### src/rtl/memctl_pkg.sv
// Shared types for the memory access controller: FSM states, MDR op codes, output decode.
// The decode function is the single place that defines what each state drives.
package memctl_pkg;

    typedef enum logic [2:0] {
        IDLE,
        ADDR,
        WLOAD,
        WRITE,
        WDONE,
        RWAIT,
        RCAPT,
        RDRIVE
    } state_t;

    localparam logic [1:0] MDR_LD_BUS  = 2'b00;
    localparam logic [1:0] MDR_LD_RAM  = 2'b01;
    localparam logic [1:0] MDR_DRV_BUS = 2'b10;
    localparam logic [1:0] MDR_DRV_RAM = 2'b11;

    typedef struct packed {
        logic       mar_load;
        logic       mdr_enable;
        logic [1:0] mdr_ctrl;
        logic       ram_we;
        logic       ram_oe;
        logic       busy;
        logic       done;
    } ctl_t;

    function automatic ctl_t state_outputs(input state_t s);
        ctl_t c;
        c      = '0;
        c.busy = (s != IDLE);
        case (s)
            ADDR:   c.mar_load = 1'b1;
            WLOAD:  begin c.mdr_enable = 1'b1; c.mdr_ctrl = MDR_LD_BUS; end
            WRITE:  begin c.mdr_enable = 1'b1; c.mdr_ctrl = MDR_DRV_RAM; c.ram_we = 1'b1; end
            WDONE:  c.done = 1'b1;
            RWAIT:  c.ram_oe = 1'b1;
            RCAPT:  begin c.ram_oe = 1'b1; c.mdr_enable = 1'b1; c.mdr_ctrl = MDR_LD_RAM; end
            RDRIVE: begin c.mdr_enable = 1'b1; c.mdr_ctrl = MDR_DRV_BUS; c.done = 1'b1; end
            default: c = '0;
        endcase
        return c;
    endfunction

endpackage

### src/rtl/memctl_wait_timer.sv
// 4-bit wait-state down-counter: load, decrement to zero, zero flag.
// Latency: zero reflects the registered count; no backpressure.
// Synchronous clear forces the count to 0.
module memctl_wait_timer (
    input  logic       clk,
    input  logic       clr,
    input  logic       load,
    input  logic [3:0] load_val,
    input  logic       dec,
    output logic       zero
);

    logic [3:0] cnt;

    always_ff @(posedge clk) begin
        if (clr)
            cnt <= '0;
        else if (load)
            cnt <= load_val;
        else if (dec && cnt != '0)
            cnt <= cnt - 4'd1;
    end

    assign zero = (cnt == '0);

endmodule

### src/rtl/memory_access_controller.sv
// Moore FSM sequencing MAR/MDR/RAM strobes for one bus transfer; outputs registered per state.
// Latency: WAIT_STATES+4 cycles from req accept to done; req sampled only in IDLE, no backpressure.
// Build option MEMCTL_RAM_READY_EN: WRITE/RWAIT hold until ram_ready instead of WAIT_STATES.
module memory_access_controller
    import memctl_pkg::*;
#(
    parameter int WAIT_STATES = 2
) (
    input  logic       clk,
    input  logic       clr,
    input  logic       req,
    input  logic       we,
    input  logic       ram_ready,
    output logic       mar_load,
    output logic       mdr_enable,
    output logic [1:0] mdr_ctrl,
    output logic       mdr_clr,
    output logic       ram_we,
    output logic       ram_oe,
    output logic       busy,
    output logic       done
);

    state_t state;
    state_t nxt;
    ctl_t   ctl;
    logic   we_l;
    logic   tmr_load;
    logic   tmr_dec;
    logic   tmr_zero;
    logic   xfer_end;

    // Reload on entry into either timed state; count while resident in it.
    assign tmr_load = (state == WLOAD) || (state == ADDR && !we_l);
    assign tmr_dec  = (state == WRITE) || (state == RWAIT);

    memctl_wait_timer u_wait_timer (
        .clk      (clk),
        .clr      (clr),
        .load     (tmr_load),
        .load_val (4'(WAIT_STATES)),
        .dec      (tmr_dec),
        .zero     (tmr_zero)
    );

`ifdef MEMCTL_RAM_READY_EN
    logic unused_tmr_zero;
    assign unused_tmr_zero = tmr_zero;
    assign xfer_end        = ram_ready;
`else
    logic unused_ram_ready;
    assign unused_ram_ready = ram_ready;
    assign xfer_end         = tmr_zero;
`endif

    always_comb begin
        nxt = state;
        case (state)
            IDLE:    if (req) nxt = ADDR;
            ADDR:    nxt = we_l ? WLOAD : RWAIT;
            WLOAD:   nxt = WRITE;
            WRITE:   if (xfer_end) nxt = WDONE;
            WDONE:   nxt = IDLE;
            RWAIT:   if (xfer_end) nxt = RCAPT;
            RCAPT:   nxt = RDRIVE;
            RDRIVE:  nxt = IDLE;
            default: nxt = IDLE;
        endcase
    end

    // Outputs are registered from the next state so they line up with the state register.
    always_ff @(posedge clk) begin
        if (clr) begin
            state <= IDLE;
            ctl   <= '0;
            we_l  <= 1'b0;
        end else begin
            state <= nxt;
            ctl   <= state_outputs(nxt);
            if (state == IDLE && req)
                we_l <= we;
        end
    end

    assign mar_load   = ctl.mar_load;
    assign mdr_enable = ctl.mdr_enable;
    assign mdr_ctrl   = ctl.mdr_ctrl;
    assign ram_we     = ctl.ram_we;
    assign ram_oe     = ctl.ram_oe;
    assign busy       = ctl.busy;
    assign done       = ctl.done;
    assign mdr_clr    = clr;

endmodule
### config.mk
export PLATFORM = ihp-sg13g2
export DESIGN_NAME = memory_access_controller
export DESIGN_NICKNAME = d
export VERILOG_FILES = /design/src/rtl/memctl_pkg.sv /design/src/rtl/memctl_wait_timer.sv /design/src/rtl/memory_access_controller.sv
export SDC_FILE = /design/constraint.sdc
export NUM_CORES = 1
export LEC_CHECK = 0
export BUFFER_PORTS_ARGS = -buffer_cell sg13g2_buf_2
export CORE_AREA = 24 24 87 90
export CTS_BUF_LIST = sg13g2_buf_8
export DETAILED_ROUTE_END_ITERATION = 8
export DIE_AREA = 0 0 111 114
export PLACE_DENSITY = 0.58
export SLEW_MARGIN = 40
export SYNTH_ARGS = -nofsm -noshare
export SYNTH_HDL_FRONTEND = slang
export SYNTH_HIERARCHICAL = 1
export SYNTH_SLANG_ARGS = --single-unit
### constraint.sdc
create_clock -name clk -period 1.23 [get_ports clk]
set_input_delay 0.369 -clock clk [delete_from_list [all_inputs] [get_ports clk]]
set_output_delay 0.369 -clock clk [all_outputs]
set_load 0.005 [all_outputs]
==> results of run 1 <==
## metrics by stage
step                cells  setup slack [ps]  cell area [um2]
floorplan             105              99.0             1660
global placement      119              63.2             1730
detailed placement    119              18.0             1730
CTS                   124              7.22             1850
global route          124              2.26             1860
finish                124              98.1             1860
## layer usage
metal | vias up | share of wire (%) | GRT usage [%]
Metal1 | 361 | - | -
Metal2 | 263 | 57 | 7.48
Metal3 | 2 | 42 | 4.55
Metal4 | 0 | 0.51 | 0
Metal5 | - | 0 | 0
## cell type report
type | count | share of cell area (%)
Sequential cell | 16 | 42.2
Multi-Input combinational cell | 59 | 33.5
Timing Repair Buffer | 18 | 8.31
Tie cell | 20 | 7.82
Clock buffer | 5 | 6.35
Inverter | 6 | 1.76
## worst reg2reg max path, delay by kind of cell, from the launching register on
family                 cells  stage delay [ps]
buffers and inverters      1              140
DFF                        1              220
and+or+nand+nor            2              310
AOI/OAI and AO/OA          3              310
## cell families after synthesis
kind of cell           synth area share (%)
AND/OR/NAND/NOR                        26.0
flip-flops                             51.1
AO/OA/AOI/OAI                          8.64
buffers and inverters                  7.10
multiplexers                           4.73
other                                  1.42
XOR/XNOR                              0.947
## report_power, final
part           internal (uW)  switching (uW)  total (uW)
Sequential               795            39.4         834
Combinational            143             123         267
Clock                    298             141         439
## final timing paths
| check | cells past startpoint | startpoint | slack, ps | to |
|---|---|---|---|---|
| max | 6 | state[0]$_SDFF_PP0_ | 100 | u_wait_timer/cnt[1]$_SDFFE_PP0P_ |
| min reg2reg | 2 | u_wait_timer/cnt[0]$_SDFFE_PP0P_ | 390 | u_wait_timer/cnt[0]$_SDFFE_PP0P_ |
| max reg2reg | 6 | state[0]$_SDFF_PP0_ | 100 | u_wait_timer/cnt[1]$_SDFFE_PP0P_ |
| min | 2 | u_wait_timer/cnt[0]$_SDFFE_PP0P_ | 390 | u_wait_timer/cnt[0]$_SDFFE_PP0P_ |
## Yosys cell counts
| library cell | number | share of area [%] |
|---|---|---|
| a21oi_1 | 4 | 2.4 |
| nand3b_1 | 2 | 1.7 |
| a221oi_1 | 4 | 3.8 |
| and2_1 | 1 | 0.59 |
| or2_1 | 2 | 1.2 |
| buf_2 | 1 | 0.59 |
| buf_1 | 1 | 0.47 |
| nand2b_1 | 7 | 4.1 |
| o21ai_1 | 3 | 1.8 |
| nand2b_2 | 1 | 0.95 |
| tiehi | 2 | 0.95 |
| buf_4 | 1 | 0.95 |
| xor2_1 | 1 | 0.95 |
| nor4_2 | 1 | 1.4 |
| or3_1 | 1 | 0.83 |
| nor3_1 | 6 | 3.6 |
| buf_16 | 1 | 3.0 |
| nor4_1 | 2 | 1.4 |
| nand2_1 | 1 | 0.47 |
| and3_1 | 1 | 0.83 |
| mux2_1 | 4 | 4.7 |
| inv_1 | 6 | 2.1 |
| nor2b_1 | 8 | 4.7 |
| tielo | 1 | 0.47 |
| a22oi_1 | 1 | 0.71 |
| nor2_1 | 9 | 4.3 |
| dfrbpq_1 | 16 | 51 |
## sequential cells by signal, indices dropped and copies added (netlist names)
signal / count
u_wait_timer/cnt: 4
state: 3
mdr_ctrl: 2
busy: 1
done: 1
mar_load: 1
mdr_enable: 1
ram_oe: 1
ram_we: 1
we_l: 1
## repair_timing
| action | 4_1_cts | 5_1_grt |
|---|---|---|
| hold buffers | 0 | 0 |
| setup endpoints to repair | 0 | 3 |
| gates resized for setup | 0 | 1 |
==> metrics, run 1 <==
final worst-path cycle share 92.0%; Initial Utilization 40.3%; worst-path maximum fanout 6; Setup crit start kind flop; wire length on Metal2 1350 um; max-fanout violation count 0; initial DRC count 40; Well Taps 0; most frequent cells in the layout tiehi, dfrbpq_1, buf_2; sequential share of the synthesized area 51.1%; Post-Syn Area 0.00153 mm2; Die X 111 um; share of cells above drive strength 1 16.9%; area occupied by multi-input gates 622 um2; Final Critical Period 1130 ps; critical path class flop to flop; f_max 884 MHz; pin count of the biggest net entering global routing 9; RSZ-0062 raised after global routing no; Total Wirelength 2360 um; clock skew 2.00 ps; total power 1540 uW; Metal3 Wirelength 1000 um; IO Port Bufs 12; Util after Layout 48.8%; Max-Cap Viols 0; family with the most delay on the worst path simple AND/OR/NAND/NOR gates; area grow syn2layout 21.1%; number of global-route vias before repair 651; commonest non-fill, non-tap cell in the layout tiehi; DP Wirelength 1810 um; TritonCTS clock tree done; CP Capture Type flop; Die Area 0.0127 mm2; core area 0.00380 mm2; outcome complete, no violations; Data required, critical path 1220 ps; nets@finish 131; via/cell ratio 5.05; Cell Chain, Critical Path nand2b_1, o21ai_1, nor2b_2, buf_1, a21oi_1, a221oi_1; Max-slew headroom 92.5%; root buf cell buf_8; Buf/Inv on CP 1; worst skew pair latency 140 ps; # diodes 0; WL per Instance 19.0 um; io pins 14; drt pass-1 iters 4; Leakage 0.129 uW; routability congestion estimate 0.476; signal arrival time at the worst endpoint 1130 ps; Bufs on Longest Clock Path 2; final hold violations 0; Vert. Die Dim 114 um; setup tns final 0 ps; Max Slew Vio Count 0; Peak VDD IR 6.36 mV; Cells after Synth 88; antenna violations before repair 0; Worst-Margin Slew 187 ps; H-tree Lvls 2; Worst path max stage delay 220 ps; Sink Count 16; via count 626; total CTS buffers 5; Hold Path Class flop to flop; Final setup violation count 0; YS warnings 4; hold_ws 389 ps; gr ovfl total 0; post-synth cell types 27; post-route DRC violation count 0; # rows 16; critical path's slowest cell dfrbpq_1; Reg clk slew, reported paths 20 ps; FF+latch area 784 um2; Fillers 234; #FFs+latches synth 16; GRT Overall Usage 2.91%; post-CTS setup buffers 0; first-pass GRT wire length 3870 um; Cell Pwr Density 830 mW/mm2; Metal4 WL 12 um; ANT nets after route 0; synthesized area per cell 17.4 um2
(Power assumes the default switching activity.)
==> run 2: changes to the inputs <==
Settings changed: REMOVE_ABC_BUFFERS from default to 1.
==> metrics, run 2 (same netlist as run 1, synthesis figures left out) <==
clock power share 28.3%; Die Area 0.0127 mm2; most frequent cells in the layout tiehi, dfrbpq_1, buf_2; final worst-path cycle share 89.7%; Cell Chain, Critical Path nor4_2, mux2_1, a221oi_1, nor2b_1; ANT nets after route 0; Final setup violation count 0; commonest non-fill, non-tap cell in the layout tiehi; Most flops, register u_wait_timer/cnt; Bufs on Longest Clock Path 2; max-fanout violation count 0; outcome complete, no violations; hold_ws 323 ps; Initial Utilization 40.3%; routability congestion estimate 0.478; share of cells above drive strength 1 16.3%; Leakage 0.127 uW; Buf/Inv on CP 0; signal arrival time at the worst endpoint 1120 ps; first-pass GRT wire length 4000 um; critical path's slowest cell nor4_2; Max-slew headroom 90.3%; critical path class flop to flop; area occupied by multi-input gates 619 um2; f_max 907 MHz; io pins 14; TritonCTS clock tree done; combinational power share 18.4%; Final Critical Period 1100 ps; post-route DRC violation count 0; Fillers 228; CTS Hold Bufs 0; Max-Cap Viols 0; Max Slew Vio Count 0; IO Port Bufs 12; R2R setup slack 130 ps; net switching power 304 uW; worst skew pair latency 140 ps; Worst path max stage delay 260 ps; H-tree Lvls 2; worst-path maximum fanout 5; Total Wirelength 2330 um; nets@finish 136; Hold Path Class flop to flop; family with the most delay on the worst path simple AND/OR/NAND/NOR gates; total power 1550 uW; drt pass-1 iters 4; max FFs per register 4; area grow syn2layout 23.3%; # diodes 0; antenna violations before repair 0; setup tns final 0 ps; cell internal pwr 1240 uW; post-CTS setup buffers 0; Die X 111 um; CP Capture Type flop; GRT Overall Usage 3.11%; RSZ-0062 raised after global routing no; Peak VDD IR 6.95 mV; Cell Pwr Density 818 mW/mm2; sw frac 19.6%; pin count of the biggest net entering global routing 9; core area 0.00380 mm2; Setup crit start kind flop; via count 652; WL per Instance 18.0 um; gr ovfl total 0; Data required, critical path 1250 ps; via/cell ratio 5.05; initial DRC count 87; root buf cell buf_8; total CTS buffers 5; number of global-route vias before repair 669; post-CTS sizing 0; Seq pwr share 53.2%; # rows 16; Sink Count 16; Vert. Die Dim 114 um; Reg clk slew, reported paths 20 ps; Non-Filler Instances 129; Well Taps 0; Worst-Margin Slew 244 ps; Placed Cells 124; DP Wirelength 1760 um; clock skew 3.49 ps; final hold violations 0; FF+latch area 784 um2
-- run 2: changes by cell type in the layout (fill, tap and decap cells not counted) --
cell,previous run,this run
buf_2,13,14
buf_1,5,9
nor2b_1,7,8
nor2b_2,1,0
-- run 2: layout make-up --
class                      instances  share of cell area, %
inverter                           6                   1.73
clock buffer                       5                   6.24
sequential                        16                   41.5
tie                               20                   7.68
multi-input combinational         59                   32.7
timing repair buffer              23                   10.2
-- run 2: layer usage --
metal   wire length [um]  share of wire [%]  up-vias  global-route usage, %
Metal5                 0                  0        -                      0
Metal4                48                2.1        0                      0
Metal3              1080                 47        8                   5.00
Metal2              1200                 51      272                   7.83
Metal1                 -                  -      372                      -
-- run 2: final timing paths --
kind	endpoint	depth (start not counted)	start
setup reg to reg	mdr_ctrl[1]$_SDFF_PP0_	4	u_wait_timer/cnt[0]$_SDFFE_PP0P_
hold reg to reg	ram_we$_SDFF_PP0_	1	state[2]$_SDFF_PP0_
hold / removal	ram_we$_SDFF_PP0_	1	state[2]$_SDFF_PP0_
setup / recovery	mdr_ctrl[1]$_SDFF_PP0_	4	u_wait_timer/cnt[0]$_SDFFE_PP0P_
-- run 2: worst register-to-register path, stage delays in order, from the launching register on --
cell,delay [ps]
dfrbpq_1,200
nor4_2,260
mux2_1,230
a221oi_1,180
nor2b_1,120
-- run 2: through the flow --
step	utilization, %	setup slack [ps]	cell area (um2)
2_1_floorplan	-	107	1580
3_3_place_gp	46.6	138	1770
3_5_place_dp	46.6	134	1770
4_1_cts	49.7	120	1890
5_1_grt	49.7	1.36	1890
6_report	49.7	127	1890
-- run 2: power groups by stage --
| stage | registers (uW) | clock network (uW) | logic (uW) |
|---|---|---|---|
| floorplan | 838 | 0 | 182 |
| global placement | 829 | 0 | 281 |
| detailed placement | 829 | 0 | 282 |
| CTS | 824 | 452 | 285 |
| global route | 830 | 483 | 325 |
| finish | 824 | 438 | 285 |
==> run 3: changes to the inputs <==
Settings changed: SYNTH_HIERARCHICAL 1 to default.
==> metrics, run 3 <==
post-CTS setup buffers 0; Leakage 0.127 uW; #FFs+latches synth 16; area grow syn2layout 22.4%; hold depth 2; Data required, critical path 1240 ps; net switching power 267 uW; Max Slew Vio Count 0; Metal4 WL 30 um; RSZ-0062 raised after global routing no; Most flops, register u_wait_timer.cnt; Die X 111 um; # rows 16; most common flop cell mapped by yosys dfrbpq_1; R2R setup slack 210 ps; Reg clk slew, reported paths 20 ps; via count 676; Sink Count 16; main combinational cell family by area after synthesis simple AND/OR/NAND/NOR gates; TritonCTS clock tree done; CTS Hold Bufs 0; Bufs on Longest Clock Path 2; simple-gate share of the synthesized area 24.4%; Final Critical Period 1020 ps; Cells after Synth 93; Metal4 usage 0%; Metal3 global-route usage 4.58%; initial DRC count 119; Total Wirelength 2470 um; drt pass-1 iters 4; critical path class flop to flop; Worst Hold Path EP u_wait_timer.cnt[3]$_SDFFE_PP0P_; Hold Path Origin u_wait_timer.cnt[3]$_SDFFE_PP0P_; most frequent cell after synthesis dfrbpq_1; Die Area 0.0127 mm2; core area 0.00380 mm2; GRT Overall Usage 3.11%; max-fanout violation count 0; post-synth top area share 51.2%; io pins 14; gr ovfl total 0; xor and xnor fraction of the mapped netlist area 0.948%; reg2reg path depth 4; Final setup violation count 0; Hold Path Class flop to flop; YS warnings 1; DP Wirelength 1940 um; DP Area 0.00176 mm2; final hold violations 0; gr busiest metal Metal2; Max-Cap Viols 0; area leader, netlist dfrbpq_1; setup tns final 0 ps; Worst-Margin Slew 349 ps; f_max 980 MHz; root buf cell buf_8; setup ws final 210 ps; complex-gate fraction of the synthesized area 11.6%; antenna violations before repair 0; outcome complete, no violations; Post-Syn Area 0.00153 mm2; sw frac 18.8%; signal arrival time at the worst endpoint 1030 ps; max FFs per register 4; wire length on Metal2 1440 um; Vert. Die Dim 114 um; Metal3 Wirelength 1000 um; clock power share 30.6%; total CTS buffers 5; cell internal pwr 1160 uW; Initial Utilization 40.3%; synthesized area per cell 16.5 um2; top cells by area, synth dfrbpq_1, a21oi_1, mux2_1; nets@finish 136; Peak VDD IR 2.75 mV; routability congestion estimate 0.479; Seq pwr share 54.8%; via/cell ratio 5.24; IO Port Bufs 12; CP Capture Type flop; final worst-path cycle share 82.9%; ANT nets after route 0; number of global-route vias before repair 684; Max-slew headroom 86.1%; reg2reg start u_wait_timer.cnt[0]$_SDFFE_PP0P_; sequential share of the synthesized area 51.2%; worst skew pair latency 140 ps; post-route DRC violation count 0; combinational power share 14.5%; most frequent cells in the layout dfrbpq_1, tiehi, a21oi_1, buf_2, buf_1; pre-CTS setup slack 186 ps; H-tree Lvls 2; mux contribution to synthesized area 5.92%; pin count of the biggest net entering global routing 9; Final Cell Area 0.00187 mm2; Worst Setup SP u_wait_timer.cnt[0]$_SDFFE_PP0P_; total power 1420 uW; # diodes 0; Metal2 usage 8.41%; worst-path maximum fanout 8; Cell Pwr Density 759 mW/mm2; post-synth cell types 23; Well Taps 0; post-CTS sizing 0; first-pass GRT wire length 4050 um; share of cells above drive strength 1 14.7%; Setup crit start kind flop; Synth top cells by count dfrbpq_1, a21oi_1, nor2_1; clock skew 1.41 ps; WL per Instance 19.2 um; FF-to-FF End mdr_ctrl[0]$_SDFF_PP0_
-- run 3: changes by cell type after synthesis, moves of 3 or more --
cell and delta:
a21oi_1 +8, inv_1 -4, nand2_1 +5, a221oi_1 -4
nor2b_1 -3, and2_1 +3
-- run 3: cell families (layout without fill, tap and decap cells) --
family / after synthesis / in the layout
DFF: 16 / 16
muxes: 5 / 5
other: 1 / 16
buffers and inverters: 9 / 30
AOI/OAI and AO/OA: 19 / 19
and+or+nand+nor: 42 / 42
xor gates and xnor gates: 1 / 1
-- run 3: worst max-delay path by stage --
stage          cells after the start  slack (ps)                                to
2_1_floorplan                      4         300  u_wait_timer.cnt[2]$_SDFFE_PP0P_
3_3_place_gp                       5         200                 we_l$_SDFFE_PP0P_
3_5_place_dp                       5         190                 we_l$_SDFFE_PP0P_
4_1_cts                            4         190                   done$_SDFF_PP0_
5_1_grt                            4          90            mdr_ctrl[0]$_SDFF_PP0_
6_report                           4         210            mdr_ctrl[0]$_SDFF_PP0_
-- run 3: layer usage --
| metal | share of wire, % | vias up |
|---|---|---|
| Metal5 | 0 | - |
| Metal4 | 1.2 | 0 |
| Metal3 | 41 | 12 |
| Metal2 | 58 | 280 |
| Metal1 | - | 384 |
-- run 3: power groups by stage --
stage          Combinational (uW)  Sequential [uW]  Clock (uW)
6_report                      207              780         436
5_1_grt                       238              784         468
4_1_cts                       209              780         449
3_5_place_dp                  208              786           0
3_3_place_gp                  204              785           0
2_1_floorplan                 126              794           0
-- run 3: cell type report --
type	instances	area, um2
clock buffer	5	118
fill	236	1930
inverter	3	18.1
multi-input combinational	67	657
sequential	16	784
tie	16	116
timing repair buffer	22	181
-- run 3: per-stage QoR --
step	util, %	hold slack (ps)	std cells
2_1_floorplan	-	287	102
3_3_place_gp	46.2	319	124
3_5_place_dp	46.2	322	124
4_1_cts	49.3	330	129
5_1_grt	49.3	366	129
6_report	49.3	320	129
-- run 3: critical path, cell delays in order, from the launching register on --
cell and delay (ps):
dfrbpq_1 210, nor4_2 340, and2_1 190, nand3_1 90, a21oi_1 70
